`config.mk`:
```
export PLATFORM = asap7
export DESIGN_NAME = lag_signal_generator
export DESIGN_NICKNAME = d
export VERILOG_FILES = /design/src/rtl/lag_signal_generator.sv
export SDC_FILE = /design/constraint.sdc
export NUM_CORES = 1
export LEC_CHECK = 0
export BUFFER_PORTS_ARGS = -buffer_cell BUFx2_ASAP7_75t_R
export CORE_MARGIN = 1
export CORE_UTILIZATION = 55
export CORNER = TC
export CTS_BUF_LIST = BUFx4_ASAP7_75t_R BUFx8_ASAP7_75t_R
export CTS_CLUSTER_DIAMETER = 20
export DETAILED_ROUTE_END_ITERATION = 7
export PLACE_DENSITY = 0.77
export SYNTH_ARGS = -nofsm -noshare
export SYNTH_HDL_FRONTEND = slang
export SYNTH_SLANG_ARGS = --single-unit
```
`constraint.sdc`:
```
# times in ps, capacitances in fF
create_clock -name i_clk -period 232 [get_ports i_clk]
set_input_delay 34.8 -clock i_clk [delete_from_list [all_inputs] [get_ports i_clk]]
set_output_delay 34.8 -clock i_clk [all_outputs]
set_load 5 [all_outputs]
```
`src/rtl/lag_signal_generator.sv`:
```
// Pseudo-random far-end sample source with a fixed-lag echo copy.
// A 16-bit Fibonacci LFSR feeds a LAG-deep delay line; everything advances only when enabled.
module lag_signal_generator #(
    parameter int              WIDTH = 16,
    parameter int              LAG   = 4,
    parameter logic [15:0]     SEED  = 16'hACE1
) (
    input  logic             i_clk,
    input  logic             i_rst,
    input  logic             i_en,
    output logic [WIDTH-1:0] o_signal_random,
    output logic [WIDTH-1:0] o_signal_lag,
    output logic             o_lag_valid
);

    // An all-zero seed would lock the LFSR, so it is promoted to 1.
    localparam logic [15:0] RESET_STATE = (SEED == 16'h0000) ? 16'h0001 : SEED;
    localparam int          CW          = $clog2(LAG + 1);
    localparam logic [CW-1:0] FULL      = CW'(LAG);
    localparam logic [CW-1:0] ALMOST    = CW'(LAG - 1);

    logic [WIDTH-1:0] r_lfsr;
    logic [WIDTH-1:0] r_delay [LAG];
    logic [CW-1:0]    r_count;
    logic             r_valid;
    logic             w_fb;

    assign w_fb = r_lfsr[15] ^ r_lfsr[13] ^ r_lfsr[12] ^ r_lfsr[10];

    always_ff @(posedge i_clk) begin
        if (i_rst) begin
            r_lfsr  <= RESET_STATE;
            for (int k = 0; k < LAG; k++) begin
                r_delay[k] <= '0;
            end
            r_count <= '0;
            r_valid <= 1'b0;
        end else if (i_en) begin
            r_lfsr <= (r_lfsr == '0) ? 16'h0001 : {r_lfsr[14:0], w_fb};
            r_delay[0] <= r_lfsr;
            for (int k = 1; k < LAG; k++) begin
                r_delay[k] <= r_delay[k-1];
            end
            // Valid goes high on the edge that brings the fill count to LAG and then sticks.
            if (r_count != FULL) begin
                r_count <= r_count + CW'(1);
            end
            r_valid <= (r_count >= ALMOST);
        end
    end

    assign o_signal_random = r_lfsr;
    assign o_signal_lag    = r_delay[LAG-1];
    assign o_lag_valid     = r_valid;

endmodule

```
### Word-level counts from Yosys, hierarchy flattened

Memory sizes are Yosys's and may differ from the RTL's.
Index checks and enable logic that the tools add are counted.

| word-level totals | value |
|---|---|
| memories kept | 1 |
| register bits | 20 |
| bits in writable memories | 64 |
| bits of input ports | 3 |

Memories:

| name | depth | bits a word | read ports | clocked after Yosys merged registers in | write ports | line | source |
|---|---|---|---|---|---|---|---|
| r_delay | 4 | 16 | 4 | 0 | 4 | 23 | `logic [WIDTH-1:0] r_delay [LAG];` |

| cells by class | value |
|---|---|
| bitwise logic cells | 7 |
| equality and inequality tests | 1 |
| order comparisons | 1 |
| add/sub/neg operators | 1 |
| mux-type cells | 10 |
| reduce and logical (&&, ||, !) cells | 2 |

Operators with widths:

| cell | number |
|---|---|
| 16-bit 2-to-1 mux | 5 |
| 16-bit zero test | 1 |
| 1-bit 2-to-1 mux | 5 |
| 1-bit OR | 4 |
| 3-bit by 1-bit adder with 3-bit output (second input constant) | 1 |
| 3-bit by 2-bit >= comparator with 1-bit output (second input constant) | 1 |
| 3-bit != test (second input constant) | 1 |
| 1-bit XOR | 3 |
| 2-bit AND reduction | 1 |

### Longest topological paths before layout

Gate-level depths: netlist of the first run.

| logic depth | value |
|---|---|
| depth after elaboration | 4 |
| mapped depth | 4 |
| mapped depth without buffers | 4 |

### Worst setup path after synthesis of the first run

No wires, ideal clock.

| path | value |
|---|---|
| path type | register to register |
| start point | register r_lfsr[10] (netlist: o_signal_random[10]) |
| end point | register r_lfsr[0] (netlist: o_signal_random[0]) |
| data required time | 214.6 ps |
| setup slack | 35.9 ps |
| stages on the path, launching flop included | 5 |
| buffers on the path | 0 |
| data arrival time | 178.6 ps |
| path through | DFFHQNx1 AND4x1 AND5x1 AO21x1 OA21x2 |

| on the way | value |
|---|---|
| longest elaborated chain between the ends | 2 |
| elaborated cells between the ends (all ways) | 3 |

Ends and longest elaborated chain:

| element | line | source |
|---|---|---|
| start, declared | 22 | `logic [WIDTH-1:0] r_lfsr;` |
| start signal, assigned | 39 | `r_lfsr <= (r_lfsr == '0) ? 16'h0001 : {r_lfsr[14:0], w_fb};` |
| 16-bit zero test or 1-bit XOR (tied branches) | 39, 28 |  |
| 16-bit 2-to-1 mux * | 39 |  |

Every way passes the cells marked *; elsewhere a longest branch is shown, timed or not.
A chain may end at the register's enable or synchronous reset.

### Final worst setup path of the first run

| path | value |
|---|---|
| start point | register r_lfsr[15] (netlist: o_signal_random[15]) |
| end point | output port o_signal_random[15] |

RTL lines:

| element | line | source |
|---|---|---|
| end, declared | 11 | `output logic [WIDTH-1:0] o_signal_random,` |

No word-level cell between the ends.

==> results of run 1 <==
-- state kept, by name, indices dropped and copies added, names as in the netlist --
name / flops
o_lag_valid: 1
o_signal_random: 16
r_count: 3
r_delay: 64
-- Yosys cell counts (all sizes together) --
master / n
INV: 68
OA21: 27
NOR3: 1
AND5: 2
DFFHQN: 84
NOR2: 1
XNOR2: 3
AO21: 8
AND3: 1
NAND2: 64
AND2: 1
OA211: 58
XOR2: 1
AOI211: 1
OR3: 1
AND4: 2
BUF: 40
-- critical path, stage by stage, from the launching register on --
cell,delay [ps]
DFFHQNx1,68
INVx1,23
BUFx2,32
-- through the flow --
stage,utilization,power (uW)
finish,0.613,850
global route,0.613,872
CTS,0.613,853
detailed placement,0.594,620
global placement,0.594,618
floorplan,-,604
-- logic make-up after synthesis --
| logic type | after synthesis |
|---|---|
| AO/OA/AOI/OAI | 94 |
| XOR/XNOR | 4 |
| buffers and inverters | 108 |
| flip-flops | 84 |
| AND/OR/NAND/NOR | 73 |
-- worst paths after layout --
kind / start / end / slack (ps) / cells after the start
hold / removal: i_rst / o_lag_valid / 10 / 3
setup reg to reg: o_signal_random[4] / o_signal_random[0] / 40 / 4
setup / recovery: o_signal_random[15] / o_signal_random[15] / 10 / 2
hold reg to reg: o_lag_valid / o_lag_valid / 61 / 1
-- final cells by class --
cell class / instances / area [sq um] / area share
tap: 68 / 1.98 / 0.0380
timing repair buffer: 44 / 3.59 / 0.0687
clock buffer: 13 / 1.47 / 0.0282
sequential: 84 / 24.5 / 0.469
inverter: 68 / 2.99 / 0.0572
clock inverter: 2 / 0.117 / 0.00223
multi-input combinational: 171 / 17.6 / 0.337
-- power breakdown --
group          internal (uW)  switching (uW)
sequential               457            17.4
clock                    116             132
combinational           58.2            70.2
-- layer usage --
metal / GRT usage / vias up / part of all wire
M3: 0.120 / 121 / 0.44
M5: 0.0262 / 0 / 0.025
M7: 0 / - / 0
M6: 0 / 0 / 0
M2: 0.161 / 1536 / 0.42
M1: - / 1177 / -
M4: 0.0300 / 21 / 0.11
==> impl_results.md, run 1 <==
- # hold bufs at CTS: 0
- Largest family of logic cells by synthesized area: compound AO/OA/AOI/OAI gates
- Vias in the first global route: approximately 2600
- Synth Register Bits: 84
- Largest area contributor in the netlist: DFFHQNx1
- Largest net degree at the start of global routing: 63
- Most frequent cells in the layout: 84 x DFFHQNx1, 67 x INVx1, 64 x NAND2x1
- Nets: ~380
- Run status: finished, final reports clean
- M3 WL post-DR: slightly below 300 um
- Fillcell total: 460
- Yosys cell types: 20
- Final setup viols: 0
- Clock sink count: 84
- GRT Util Overall: 0.0680
- Die H: between 10 and 15 um
- Hold Vio Cnt, Final: 0
- CP startpoint kind: flip-flop
- Residual DRC: 0
- Yosys warns: 1
- Period utilisation layout: 0.955
- ANT nets after route: 0
- Tightest hold margin: between 10 and 15 ps
- Worst slack, placed: approximately 32 ps
- Area Overhead vs Synth: 8.51%
- Synth top area share: 0.509
- M2 wire length: about 280 um
- WP data required: roughly 200 ps
- Worst-Margin Slew: 109 ps
- Post-Syn Area: ~48 sq um
- CTS H-tree depth: 3
- CP endpoint kind: output port
- CTS tree: done
- Vias per inst: about 6.3
- RSZ-0062 raised after global routing: false
- Final Max Slew Viols: 0
- Iteration-0 DRC Markers: between 100 and 150
- Final Non-Filler Cells: 450
- Maximum clock path buffer count: 2
- Final RePlAce weighted congestion: about 0.51
- Die Wd: around 11 um
- HP Class: input pin to flip-flop
- Final Critical Period: about 220 ps
- Worst Path Max Fanout: 4
- Post-DP HPWL: 460 um
- Post-DP Area: just over 50 sq um
- Resize count post-CTS: 0
- Post-synthesis xor/xnor area fraction: 0.0136
- Placed insts: between 400 and 500
- Max cap viols: 0
- Final instance area: between 50 and 60 sq um
- I/O pin cnt: 36
- Post-CTS Setup Bufs: 0
- Pre-Repair DR Iteration Count: 3
- Die area: roughly 130 sq um
- Clock slew seen by the registers of the worst setup and hold paths: 24 ps
- Max_slew headroom: 0.658
- Worst skew pair latency: slightly above 60 ps
- Post-Route WL: 673 um
- Setup Skew: ~3.5 ps
- First-pass GRT wire length: roughly 1100 um
- Share of post-route cells with drive strength above 1: 0.390
- Port-buffer cells: 35
- Row cnt: 34
- Fmax: between 4 and 5 GHz
- Synth area leaders: DFFHQNx1 51%, OA211x2 14%, NAND2x1 12%
- Simple logic cell fraction of the synthesized area: 0.136
- Synthesized netlist cell count: 363
- Leak: around 0.043 uW
- Initial Util: 0.565
- Compound-Gate Fraction of Synth Area: 0.216
- CTS root buf: BUFx4
- Ant diodes: 0
- Post-route setup TNS: 0 ps
- Syn_nets: approximately 370
- Type of the worst setup path: flip-flop to output port
- DR vias: 2855
- Crit path DAT: roughly 190 ps
- Setup ws final: approximately 10 ps
- Total grt overflow: 0
- Fraction of the mapped netlist area in adder cells: 0
- Register area share after synthesis: 0.509
- Drt wl/cell: about 1.5 um
- VDD IR max: about 4.3 mV
- Core area: 85.3 sq um
- M4 WL post-DR: 74 um
- Most common cell after layout, fill and taps aside: DFFHQNx1
- Pwr per Cell Area: 16300 nW/um^2
- Avg Cell Area, Syn: around 0.13 sq um
- TritonCTS Buffers: 9
Note: power is estimated with default switching activity, not from simulation.
==> run 2: changes to the inputs <==
--- a/config.mk
+++ b/config.mk
@@ -7,12 +7,12 @@
 export LEC_CHECK = 0
 export BUFFER_PORTS_ARGS = -buffer_cell BUFx2_ASAP7_75t_R
 export CORE_MARGIN = 1
-export CORE_UTILIZATION = 55
+export CORE_UTILIZATION = 60
 export CORNER = TC
 export CTS_BUF_LIST = BUFx4_ASAP7_75t_R BUFx8_ASAP7_75t_R
 export CTS_CLUSTER_DIAMETER = 20
 export DETAILED_ROUTE_END_ITERATION = 7
-export PLACE_DENSITY = 0.77
+export PLACE_DENSITY = 0.82
 export SYNTH_ARGS = -nofsm -noshare
 export SYNTH_HDL_FRONTEND = slang
 export SYNTH_SLANG_ARGS = --single-unit
==> constraint.sdc (replaced) <==
# times in ps, capacitances in fF
create_clock -name i_clk -period 250 [get_ports i_clk]
set_input_delay 37.5 -clock i_clk [delete_from_list [all_inputs] [get_ports i_clk]]
set_output_delay 37.5 -clock i_clk [all_outputs]
set_load 5 [all_outputs]
==> run 2 against run 1 <==
Clock skew increased by 0.61 ps; via count decreased by 1.1%; sequential power decreased by 7.0%; first-iteration DRC count decreased by 4.9%.
==> impl_results.md, run 2 (synthesis gave the netlist of run 1 again) <==
- Post-CTS Setup Bufs: 0
- Internal Power: 575 uW
- Area Overhead vs Synth: 7.60%
- CTS tree: done
- Sw frac: 0.268
- Placed insts: ~430
- CP startpoint kind: flip-flop
- Pre-Repair DR Iteration Count: 5
- Biggest register: r_delay
- Worst-Margin Slew: 115 ps
- Row cnt: 32
- Die H: 11.0 um
- VDD IR max: about 4.1 mV
- Final Non-Filler Cells: 444
- Most frequent cells in the layout: 84 x DFFHQNx1, 67 x INVx1, 64 x NAND2x1
- Vias per inst: around 6.4
- Crit path DAT: around 180 ps
- Initial Util: 0.625
- ANT nets after route: 0
- Net Switching: between 200 and 250 uW
- Reg power frac: 0.561
- Residual DRC: 0
- RSZ-0062 raised after global routing: false
- Final RePlAce weighted congestion: between 0.5 and 0.6
- WP data required: roughly 210 ps
- Final setup viols: 0
- Final Critical Period: 221 ps
- First-pass GRT wire length: around 1100 um
- Tightest hold margin: 2.60 ps
- M2 wire length: ~290 um
- Worst Path Max Fanout: 5
- Max FFs per register: 64
- Clock sink count: 84
- Post-DP HPWL: 435 um
- Post-Route WL: 649 um
- Max cap viols: 0
- Iteration-0 DRC Markers: ~120
- Ant diodes: 0
- Vias in the first global route: 2535
- Die Wd: between 10 and 15 um
- Largest net degree at the start of global routing: 63
- DR vias: 2824
- Hold Vio Cnt, Final: 0
- Die area: around 120 sq um
- Total grt overflow: 0
- Core area: 77.0 sq um
- TritonCTS Buffers: 9
- Port-buffer cells: 35
- Resize count post-CTS: 0
- Leak: about 0.042 uW
- Maximum clock path buffer count: 2
- Multi-input gate area: between 15 and 20 sq um
- Reg area: 24.5 sq um
- Fmax: ~4.5 GHz
- Max_slew headroom: 0.641
- Type of the worst setup path: flip-flop to output port
- M3 WL post-DR: around 280 um
- Run status: finished, final reports clean
- M4 WL post-DR: between 50 and 60 um
- Period utilisation layout: 0.882
- Most common cell after layout, fill and taps aside: DFFHQNx1
- CTS H-tree depth: 3
- Gate power share: 0.148
- Final Max Slew Viols: 0
- Pwr per Cell Area: 15200 nW/um^2
- Setup Skew: 4.10 ps
- GRT Util Overall: 0.0694
- Final instance area: between 50 and 60 sq um
- CTS root buf: BUFx4
- Fillcell total: between 400 and 500
- Post-DP Area: about 50 sq um
- # hold bufs at CTS: 0
- Core Util, Final: 0.673
- Nets: between 300 and 400
- HP Class: input pin to flip-flop
- Post-route setup TNS: 0 ps
- CP endpoint kind: output port
- Clock slew seen by the registers of the worst setup and hold paths: between 20 and 25 ps
- Share of post-route cells with drive strength above 1: 0.387
- I/O pin cnt: 36
- Worst skew pair latency: roughly 63 ps
- Drt wl/cell: 1.46 um
- Clock group share of total power: 0.291
==> run 2: worst max-delay path: stages, from the launching register on <==
cell and delay (ps):
DFFHQNx1 73, INVx1 17, BUFx2 30
==> run 2: final cells by class <==
class / instances / area share
Sequential cell: 84 / 0.473
Clock buffer: 12 / 0.0250
Clock inverter: 4 / 0.00563
Timing Repair Buffer: 41 / 0.0630
Tap cell: 64 / 0.0360
Inverter: 68 / 0.0577
Multi-Input combinational cell: 171 / 0.340
==> run 2: final timing paths <==
check	start	to	slack [ps]	depth (start not counted)
worst max-delay path	o_signal_random[10]	o_signal_random[10]	29	2
worst min-delay path	i_rst	o_lag_valid	3	2
worst max register to register	o_signal_random[10]	o_signal_random[0]	49	4
worst min register to register	o_lag_valid	o_lag_valid	60	1
==> run 2: stage by stage <==
| stage | power, uW | setup WS (ps) |
|---|---|---|
| after floorplan | 560 | 53.9 |
| after global placement | 572 | 51.3 |
| after detailed placement | 573 | 47.5 |
| after CTS | 788 | 29.3 |
| after global routing | 807 | 21.8 |
| final | 786 | 29.5 |
==> run 2: routing by layer <==
metal,global-route usage,part of all wire
M7,0,0
M3,0.117,0.43
M5,0.0286,0.028
M4,0.0276,0.091
M2,0.170,0.45
M6,0,0
==> run 2: power groups by stage <==
stage               clock (uW)  sequential [uW]  combinational (uW)
floorplan                    0              455                 106
global placement             0              456                 115
detailed placement           0              457                 117
CTS                        230              441                 117
global route               243              442                 123
finish                     228              441                 117
==> run 3: changes to the inputs <==
--- a/config.mk
+++ b/config.mk
@@ -13,6 +13,7 @@
 export CTS_CLUSTER_DIAMETER = 20
 export DETAILED_ROUTE_END_ITERATION = 7
 export PLACE_DENSITY = 0.82
+export REMOVE_ABC_BUFFERS = 1
 export SYNTH_ARGS = -nofsm -noshare
 export SYNTH_HDL_FRONTEND = slang
 export SYNTH_SLANG_ARGS = --single-unit
==> run 3 against run 2 <==
First-iteration DRC count is 12% lower; fmax is 0.60% lower; largest power group unchanged; critical path depth stayed put; total power is 0.16% lower; sequential cell count stayed put; die area stayed put; sequential power hardly changed; register-to-register slack hardly changed.
==> impl_results.md, run 3 (synthesis gave the netlist of run 1 again) <==
- Run status: finished, final reports clean
- Pwr per Cell Area: 15100 nW/um^2
- First-pass GRT wire length: about 1100 um
- Clock slew seen by the registers of the worst setup and hold paths: approximately 24 ps
- Max cap viols: 0
- Final Max Slew Viols: 0
- ANT nets after route: 0
- Post-route setup TNS: 0 ps
- Fillcell total: around 420
- Period utilisation layout: 0.887
- Drt wl/cell: between 1 and 1.5 um
- Vias per inst: about 6.4
- Slowest cell on crit path: DFFHQNx1
- Clock sink count: between 80 and 90
- Worst-Margin Slew: 103 ps
- Ant diodes: 0
- CP top delay family: flip-flops
- Setup ws final: around 28 ps
- Final RePlAce weighted congestion: approximately 0.51
- Final setup viols: 0
- Die Wd: around 11 um
- Most common cell after layout, fill and taps aside: DFFHQNx1
- GRT Util Overall: 0.0668
- Max_slew headroom: 0.678
- Max FFs per register: 64
- CP bufs+invs: 2
- Worst skew pair latency: 62 ps
- Fmax: between 4 and 5 GHz
- CTS root buf: BUFx4
- Biggest register: r_delay
- WHS Path Cells: 2
- HP Class: input pin to flip-flop
- TritonCTS Buffers: 9
- RSZ-0062 raised after global routing: false
- Nets: roughly 380
- Setup Skew: roughly 3.7 ps
- Origin of the critical flop-to-flop path: o_signal_random[10]
- Crit path DAT: 184 ps
- Worst slack, placed: roughly 41 ps
- Maximum clock path buffer count: 2
- Post-DP HPWL: 431 um
- R2r setup slk: slightly below 50 ps
- VDD IR max: between 3 and 4 mV
- # hold bufs at CTS: 0
- Largest net degree at the start of global routing: 68
- Sw frac: 0.261
- DR vias: roughly 2800
- Net Switching: 205 uW
- Gate power share: 0.149
- Reg power frac: 0.562
- Final Critical Period: about 220 ps
- Resize count post-CTS: 0
- Residual DRC: 0
- CP endpoint kind: output port
- Most frequent cells in the layout: 84 x DFFHQNx1, 67 x INVx1, 64 x NAND2x1
- CTS H-tree depth: 3
- CP startpoint kind: flip-flop
- Leak: around 0.042 uW
- Worst Path Max Fanout: 4
- Post-Route WL: 653 um
- Die H: ~11 um
- Final instance area: approximately 52 sq um
- CTS tree: done
- Crit-path cells: INVx1 > BUFx2
- Iteration-0 DRC Markers: 103
- Worst R2R End: o_signal_random[0]
- Initial Util: 0.625
- Row cnt: 32
- I/O pin cnt: 36
- Area Overhead vs Synth: 7.72%
- Total grt overflow: 0
- Vias in the first global route: 2615
- Worst Hold Endpoint: r_delay[0][1]
- Type of the worst setup path: flip-flop to output port
- CP max stage delay: a little under 70 ps
- Pre-Repair DR Iteration Count: 3
- Clock group share of total power: 0.289
- R2R depth: 4
- Port-buffer cells: 35
- Min-Delay Startpoint: i_en
- Share of post-route cells with drive strength above 1: 0.388
- Post-DP Area: 50.3 sq um
- Post-CTS Setup Bufs: 0
- Core area: just under 80 sq um
- WP data required: around 210 ps
- Internal Power: 579 uW
- Die area: approximately 120 sq um
- Hold Vio Cnt, Final: 0
run 3: through the flow:
stage	hold slack, ps	cells	power (uW)	util
3_5_place_dp	58.8	429	574	0.653
5_1_grt	4.85	445	805	0.674
6_report	7.50	445	784	0.674
3_3_place_gp	60.0	429	572	0.653
2_1_floorplan	34.0	323	543	-
4_1_cts	6.47	445	787	0.674
run 3: final cells by class:
type | instances | area (sq um) | area share
flip-flops and latches | 84 | 24.5 | 0.472
multi-input cells | 171 | 17.6 | 0.339
repair buffers | 42 | 3.35 | 0.0647
inverters | 68 | 2.99 | 0.0576
well taps | 64 | 1.87 | 0.0360
clock buffers | 14 | 1.43 | 0.0276
clock inverters | 2 | 0.131 | 0.00253
run 3: how the worst max path moves through the flow:
stage          cells after the start  slack [ps]             endpoint                 from
6_report                           2          28  o_signal_random[12]  o_signal_random[12]
5_1_grt                            2          22  o_signal_random[12]  o_signal_random[12]
4_1_cts                            2          28  o_signal_random[12]  o_signal_random[12]
3_5_place_dp                       5          41  o_signal_random[14]                 i_en
3_3_place_gp                       5          43       r_delay[0][13]                 i_en
2_1_floorplan                      3         -44   o_signal_random[2]                 i_en
run 3: routing by layer:
metal	up-vias	share of wire	wire length [um]	GRT usage
M6	0	0	0	0
M7	-	0	0	0
M5	0	0.040	26	0.0349
M4	32	0.064	42	0.0186
M2	1513	0.42	275	0.147
M3	117	0.47	308	0.127
M1	1175	-	-	-
run 3: worst register-to-register path: cells and delay by family (launching register included):
| kind | cells | stage delay, ps |
|---|---|---|
| compound gates | 2 | 40 |
| simple gates | 2 | 79 |
| flops | 1 | 73 |
run 3: power by group through the flow:
stage          Clock (uW)  Sequential [uW]  Combinational [uW]
2_1_floorplan           0              455                88.8
3_3_place_gp            0              456                 116
3_5_place_dp            0              457                 117
4_1_cts               229              441                 117
5_1_grt               241              442                 122
6_report              227              441                 117
